**src/rtl/serial_frame_rx.sv**
```systemverilog
// Serial frame deserializer: hunts for the SFD nibble, assembles 16-bit frames and queues them in a show-ahead FIFO.
// Optional DST filtering is compiled in with `define SERIAL_FRAME_RX_ADDR_FILTER_EN.
module serial_frame_rx #(
  parameter logic [3:0] MAC_ADDRESS = 4'hA,
  parameter int         FIFO_DEPTH  = 4,
  parameter int         CNT_W       = 8
) (
  input  logic                          clk,
  input  logic                          rst,
  input  logic                          rx_bit,
  output logic [15:0]                   frame_out,
  output logic                          frame_valid,
  input  logic                          frame_ready,
  output logic [$clog2(FIFO_DEPTH):0]   fifo_count,
  output logic [CNT_W-1:0]              frame_cnt,
  output logic [CNT_W-1:0]              drop_cnt,
  output logic                          dbg_state
);

  localparam int             PW       = $clog2(FIFO_DEPTH);
  localparam logic [3:0]     SFD      = 4'b0101;
  localparam logic           HUNT     = 1'b0;
  localparam logic           CAPTURE  = 1'b1;
  localparam logic [PW:0]    FULL_CNT = (PW+1)'(FIFO_DEPTH);

  logic             state;
  logic [3:0]       win;
  logic [15:0]      shreg;
  logic [3:0]       bit_cnt;
  logic [15:0]      mem [FIFO_DEPTH];
  logic [PW-1:0]    wr_ptr;
  logic [PW-1:0]    rd_ptr;
  logic [PW:0]      count;

  logic [3:0]       win_next;
  logic             frame_done;
  logic [15:0]      frame_new;
  logic             addr_ok;
  logic             pop;
  logic             full;
  logic             push_ok;
  logic             push_drop;
  logic             unused_stale_bit;

  assign win_next   = {win[2:0], rx_bit};
  assign frame_done = (state == CAPTURE) && (bit_cnt == 4'd11);
  // shreg[11] still holds a pre-frame bit on the last capture cycle; the live bit comes from rx_bit.
  assign frame_new  = {shreg[15:12], shreg[10:0], rx_bit};
  assign unused_stale_bit = shreg[11];

`ifdef SERIAL_FRAME_RX_ADDR_FILTER_EN
  assign addr_ok = (frame_new[11:8] == MAC_ADDRESS) || (frame_new[11:8] == 4'hF);
`else
  logic unused_mac;
  assign unused_mac = ^MAC_ADDRESS;
  assign addr_ok    = 1'b1;
`endif

  // Handshake: a frame transfers on each rising edge where frame_valid && frame_ready;
  // frame_valid depends only on stored occupancy, never on frame_ready.
  assign pop       = (count != '0) && frame_ready;
  assign full      = (count == FULL_CNT);
  assign push_ok   = frame_done && addr_ok && (!full || pop);
  assign push_drop = frame_done && addr_ok && full && !pop;

  always_ff @(posedge clk or posedge rst) begin
    if (rst) begin
      state   <= HUNT;
      win     <= '0;
      shreg   <= '0;
      bit_cnt <= '0;
    end else if (state == HUNT) begin
      win <= win_next;
      if (win_next == SFD) begin
        state         <= CAPTURE;
        bit_cnt       <= '0;
        shreg[15:12]  <= SFD;
      end
    end else begin
      shreg[11:0] <= {shreg[10:0], rx_bit};
      bit_cnt     <= bit_cnt + 4'd1;
      if (frame_done) begin
        state <= HUNT;
        win   <= '0;
      end
    end
  end

  // Writing the slot being popped is safe when full: the old head leaves on the same edge.
  always_ff @(posedge clk or posedge rst) begin
    if (rst) begin
      for (int i = 0; i < FIFO_DEPTH; i++) mem[i] <= '0;
      wr_ptr <= '0;
      rd_ptr <= '0;
      count  <= '0;
    end else begin
      if (push_ok) begin
        mem[wr_ptr] <= frame_new;
        wr_ptr      <= wr_ptr + PW'(1);
      end
      if (pop) rd_ptr <= rd_ptr + PW'(1);
      case ({push_ok, pop})
        2'b10:   count <= count + (PW+1)'(1);
        2'b01:   count <= count - (PW+1)'(1);
        default: count <= count;
      endcase
    end
  end

  always_ff @(posedge clk or posedge rst) begin
    if (rst) begin
      frame_cnt <= '0;
      drop_cnt  <= '0;
    end else begin
      if (push_ok && (frame_cnt != '1)) frame_cnt <= frame_cnt + CNT_W'(1);
      if (push_drop && (drop_cnt != '1)) drop_cnt <= drop_cnt + CNT_W'(1);
    end
  end

  assign frame_out   = mem[rd_ptr];
  assign frame_valid = (count != '0);
  assign fifo_count  = count;
  assign dbg_state   = state;

endmodule

```
**config.mk**
```make
export PLATFORM = ihp-sg13g2
export DESIGN_NAME = serial_frame_rx
export DESIGN_NICKNAME = d
export VERILOG_FILES = /design/src/rtl/serial_frame_rx.sv
export SDC_FILE = /design/constraint.sdc
export NUM_CORES = 1
export LEC_CHECK = 0
export BUFFER_PORTS_ARGS = -buffer_cell sg13g2_buf_4
export CAP_MARGIN = 20
export CORE_MARGIN = 25
export CORE_UTILIZATION = 55
export DETAILED_ROUTE_END_ITERATION = 10
export GPL_TIMING_DRIVEN = 0
export MAX_ROUTING_LAYER = Metal4
export PLACE_DENSITY = 0.77
export SYNTH_ARGS = -nofsm -noshare
export SYNTH_HDL_FRONTEND = slang
export SYNTH_SLANG_ARGS = --single-unit
export TNS_END_PERCENT = 30
```
**constraint.sdc**
```tcl
create_clock -name clk -period 5.9 [get_ports clk]
set_input_delay 1.475 -clock clk [delete_from_list [all_inputs] [get_ports clk]]
set_output_delay 1.475 -clock clk [all_outputs]
set_load 0.1 [all_outputs]
```
==> impl_summary.txt <==
----------------------------------------------------
[Logic synthesis]
  Synthesis-stage register bit count ... 95
  XOR/XNOR share of the synthesized area ... 0.0184
  Main combinational cell family by area after synthesis ... multiplexers
  Mux cell area share after synthesis ... 0.231
  Per-instance average area after synthesis ... 24.6 um2
  Netlist area before placement ... 0.00787 mm2
  Area fraction in and, or, nand and nor cells after synthesis ... 0.0839
  Number of synthesis warnings ... 1
  Sequential element share of the synthesized area ... 0.591
  Gate count of the mapped netlist ... 320
  Fraction of the mapped netlist area in compound gates ... 0.0300
  Number of distinct standard cells referenced by the synthesized netlist ... 35

[Detailed routing]
  Total via count after detailed routing ... 2603
  Number of design rule violations left after detail routing ... 0
  DRC violation total after the first TritonRoute iteration ... 137
  Mean number of vias per cell ... 6.43
  Sum of routed wire segments on Metal2 ... 6.58 mm
  Routed WL ... 12.1 mm
  Sum of Metal3 wire segment lengths after detailed routing ... 5.42 mm
  Number of nets still failing antenna checks after routing ... 0
  Number of search-and-repair iterations in the first detailed-routing pass ... 4
  Avg WL per Cell ... 29.9 um
  Detailed-routed wire length on Metal4 ... 98 um

[Timing]
  Final hold violation count ... 0
  Total count of max-transition violations in the final report ... 0
  Final period utilization ... 0.548
  Transition at the pin with the smallest max-transition slack ... 0.382 ns
  Post-Route Hold Slack ... 0.310 ns
  Highest Clock Rate ... 309 MHz
  Number of max-fanout violations in the final report ... 1
  Final count of negative-setup-slack endpoints ... 0
  Final setup skew ... 0.00292 ns
  Sum of negative setup slack ... 0 ns
  Worst rel slew slack ... 0.848
  Period minus WS final ... 3.23 ns
  RSZ-0062 raised after global routing ... no

[Clock network]
  Count of hold-fix buffers inserted at cts ... 0
  Latest clock arrival within the worst-skew pair ... 0.34 ns
  CTS clk-pin slew, worst paths ... 0.04 ns
  Clock tree from TritonCTS ... done
  Number of H-tree levels ... 4
  Number of buffers created by CTS ... 17
  Count of instances resized after the clock tree is built ... 0
  Clock Tree Buf Depth ... 2
  Total setup buffers inserted after CTS ... 0
  Clk sinks ... 95
  Buffer cell driving the clock tree root ... buf_4

[Power]
  Switching Fraction ... 0.249
  Share of power burned in the clock network ... 0.180
  Power per cell area ... 219 mW/mm2
  Combinational power share ... 0.244
  Register share of total power ... 0.576
  Total Power ... 0.00197 W
  Total internal power ... 0.00148 W
  Net Sw Power ... 0.000491 W
  Pleak ... 375 nW
  Peak VDD IR ... 2.42 mV

[Global routing]
  Total congestion overflow ... 0
  Number of antenna violations at the first check in global routing ... 0
  Via count of the first global-routing pass ... 2888
  Global routing usage summed across all routing layers ... 0.0828
  Maximum number of pins on one net before global-route repair ... 17
  First-pass GRT wire length ... 19.5 mm

[Setup path]
  Critical Path Fanout Max ... 8
  Type of element launching the critical path ... flop
  Signal arrival time at the worst endpoint ... 1.76 ns
  Critical Path End Type ... primary output
  Required time of the critical path ... 4.43 ns
  Critical path type ... reg -> out

[Die]
  Number of ports placed on the die boundary ... 41
  Number of well-tap cells placed ... 0
  Standard cell core area ... 0.0139 mm2
  Number of core rows ... 31
  Die boundary height ... 170 um
  Starting utilization of the core area ... 0.564
  Die outline width ... 170 um
  DIE AREA ... 0.0288 mm2

[Layout]
  Post-route non-filler standard cell count ... 405
  Core Util, Final ... 0.647
  Area growth syn-to-layout ... 14.6%
  Antenna cells ... 0
  Number of inserted filler cells in the final layout ... 618
  Number of nets in the finished design ... 410
  Ratio of cells with drive above 1 in the final layout ... 0.173

[Placement]
  Quantity of I/O buffers inserted on ports ... 37
  HPWL Detailed ... 8.99 mm
  Weighted congestion at the end of routability-driven global placement ... 0.611
  Placed cells ... 387

[Outcome]
  Run status ... complete, but fails checks
  Violations in the final reports ... fanout limit

[Worst hold path]
  Type of the tightest min-delay check ... reg -> reg

[Flow run]
  Number of violations of the max-capacitance limit ... 0

----------------------------------------------------
==> cell families after synthesis <==
family                 count (synthesis)
AND/OR/NAND/NOR                       71
XOR/XNOR                              10
AO/OA/AOI/OAI                         23
flip-flops                            95
other                                  1
multiplexers                          86
buffers and inverters                 34
==> final cells by class <==
type | count | area [um2] | area share
sequential | 95 | 4650 | 0.516
multi-input combinational | 190 | 2860 | 0.317
timing repair buffer | 66 | 748 | 0.0829
clock buffer | 17 | 392 | 0.0434
buffer | 20 | 270 | 0.0300
inverter | 14 | 76.2 | 0.00845
tie | 2 | 14.5 | 0.00161
clock inverter | 1 | 5.44 | 0.000603
==> through the flow <==
stage / setup slack (ns) / instance area (um2)
after global routing: 2.58 / 9020
after CTS: 2.67 / 9020
final: 2.67 / 9020
after floorplan: 2.58 / 7880
after detailed placement: 2.84 / 8620
after global placement: 1.99 / 8410
==> power by group through the flow <==
stage                     clock network, W  logic, W  registers [W]
final                             0.000356  0.000482        0.00114
after global routing              0.000388  0.000509        0.00115
after CTS                         0.000362  0.000488        0.00114
after detailed placement                 0  0.000486        0.00114
after global placement                   0  0.000471        0.00114
after floorplan                          0  0.000348        0.00116
==> critical path: stages (launching register included) <==
cell and delay (ns):
dfrbpq_1 0.17, buf_1 0.22, buf_1 0.19, buf_1 0.34, mux4_1 0.34, buf_4 0.15
==> final timing paths <==
| kind | end | cells after the start | slack [ns] | start |
|---|---|---|---|---|
| max | frame_out[5] | 5 | 2.67 | rd_ptr[1]$_DFFE_PP0P_ |
| min | wr_ptr[1]$_DFFE_PP0P_ | 1 | 0.31 | wr_ptr[1]$_DFFE_PP0P_ |
| max reg2reg | mem[26]$_DFFE_PP0P_ | 9 | 4.05 | dbg_state$_DFF_PP0_ |
| min reg2reg | wr_ptr[1]$_DFFE_PP0P_ | 1 | 0.31 | wr_ptr[1]$_DFFE_PP0P_ |
| max in group asynchronous | frame_cnt[3]$_DFFE_PP0P_ | 5 | 3.87 | rst |
| min in group asynchronous | shreg[12]$_DFFE_PP0P_ | 4 | 1.71 | rst |
==> sequential cells by signal, indices dropped and copies added (netlist names) <==
register / flops
frame_cnt: 8
wr_ptr: 2
bit_cnt: 4
dbg_state: 1
win: 3
drop_cnt: 8
shreg: 12
rd_ptr: 2
mem: 52
fifo_count: 3
==> placed cells by master (no fill, tap or decap), drive strengths merged <==
master  count
and4        2
a221oi      2
nor2b       5
dfrbpq     95
xnor2       7
mux2       73
nand3b      2
tielo       2
a22oi       5
nand2b      5
nand4       8
nor3        8
and2        2
o21ai       7
nor4        1
nand2      18
nor2        9
and3        2
nand3       7
a21oi       7
or3         1
mux4       13
buf       103
inv        15
a21o        2
or2         1
xor2        3
==> cell usage after synthesis (all sizes together) <==
| library cell | count | area [um2] |
|---|---|---|
| o21ai | 7 | 63.5 |
| mux4 | 13 | 495 |
| a21oi | 7 | 63.5 |
| and4 | 2 | 29.0 |
| nand3 | 7 | 63.5 |
| nand2b | 5 | 45.4 |
| buf | 20 | 270 |
| mux2 | 73 | 1320 |
| and3 | 2 | 25.4 |
| dfrbpq | 95 | 4650 |
| a22oi | 5 | 54.2 |
| nor3 | 8 | 79.8 |
| nand3b | 2 | 25.4 |
| and2 | 2 | 20.0 |
| a21o | 2 | 25.4 |
| tielo | 1 | 7.26 |
| nand2 | 18 | 131 |
| nand4 | 8 | 87.1 |
| or3 | 1 | 12.7 |
| xor2 | 3 | 43.5 |
| nor2b | 5 | 49.0 |
| inv | 14 | 76.2 |
| xnor2 | 7 | 102 |
| nor2 | 9 | 72.6 |
| a221oi | 2 | 29.0 |
| or2 | 1 | 9.07 |
| nor4 | 1 | 10.9 |
==> layer usage <==
metal | up-vias | track usage | share of wire
Metal2 | 1165 | 0.151 | 0.54
Metal5 | - | - | 0
Metal3 | 33 | 0.0941 | 0.45
Metal1 | 1405 | - | -
Metal4 | 0 | 0 | 0.0081
No activity file was read; power rests on OpenSTA's default activity.
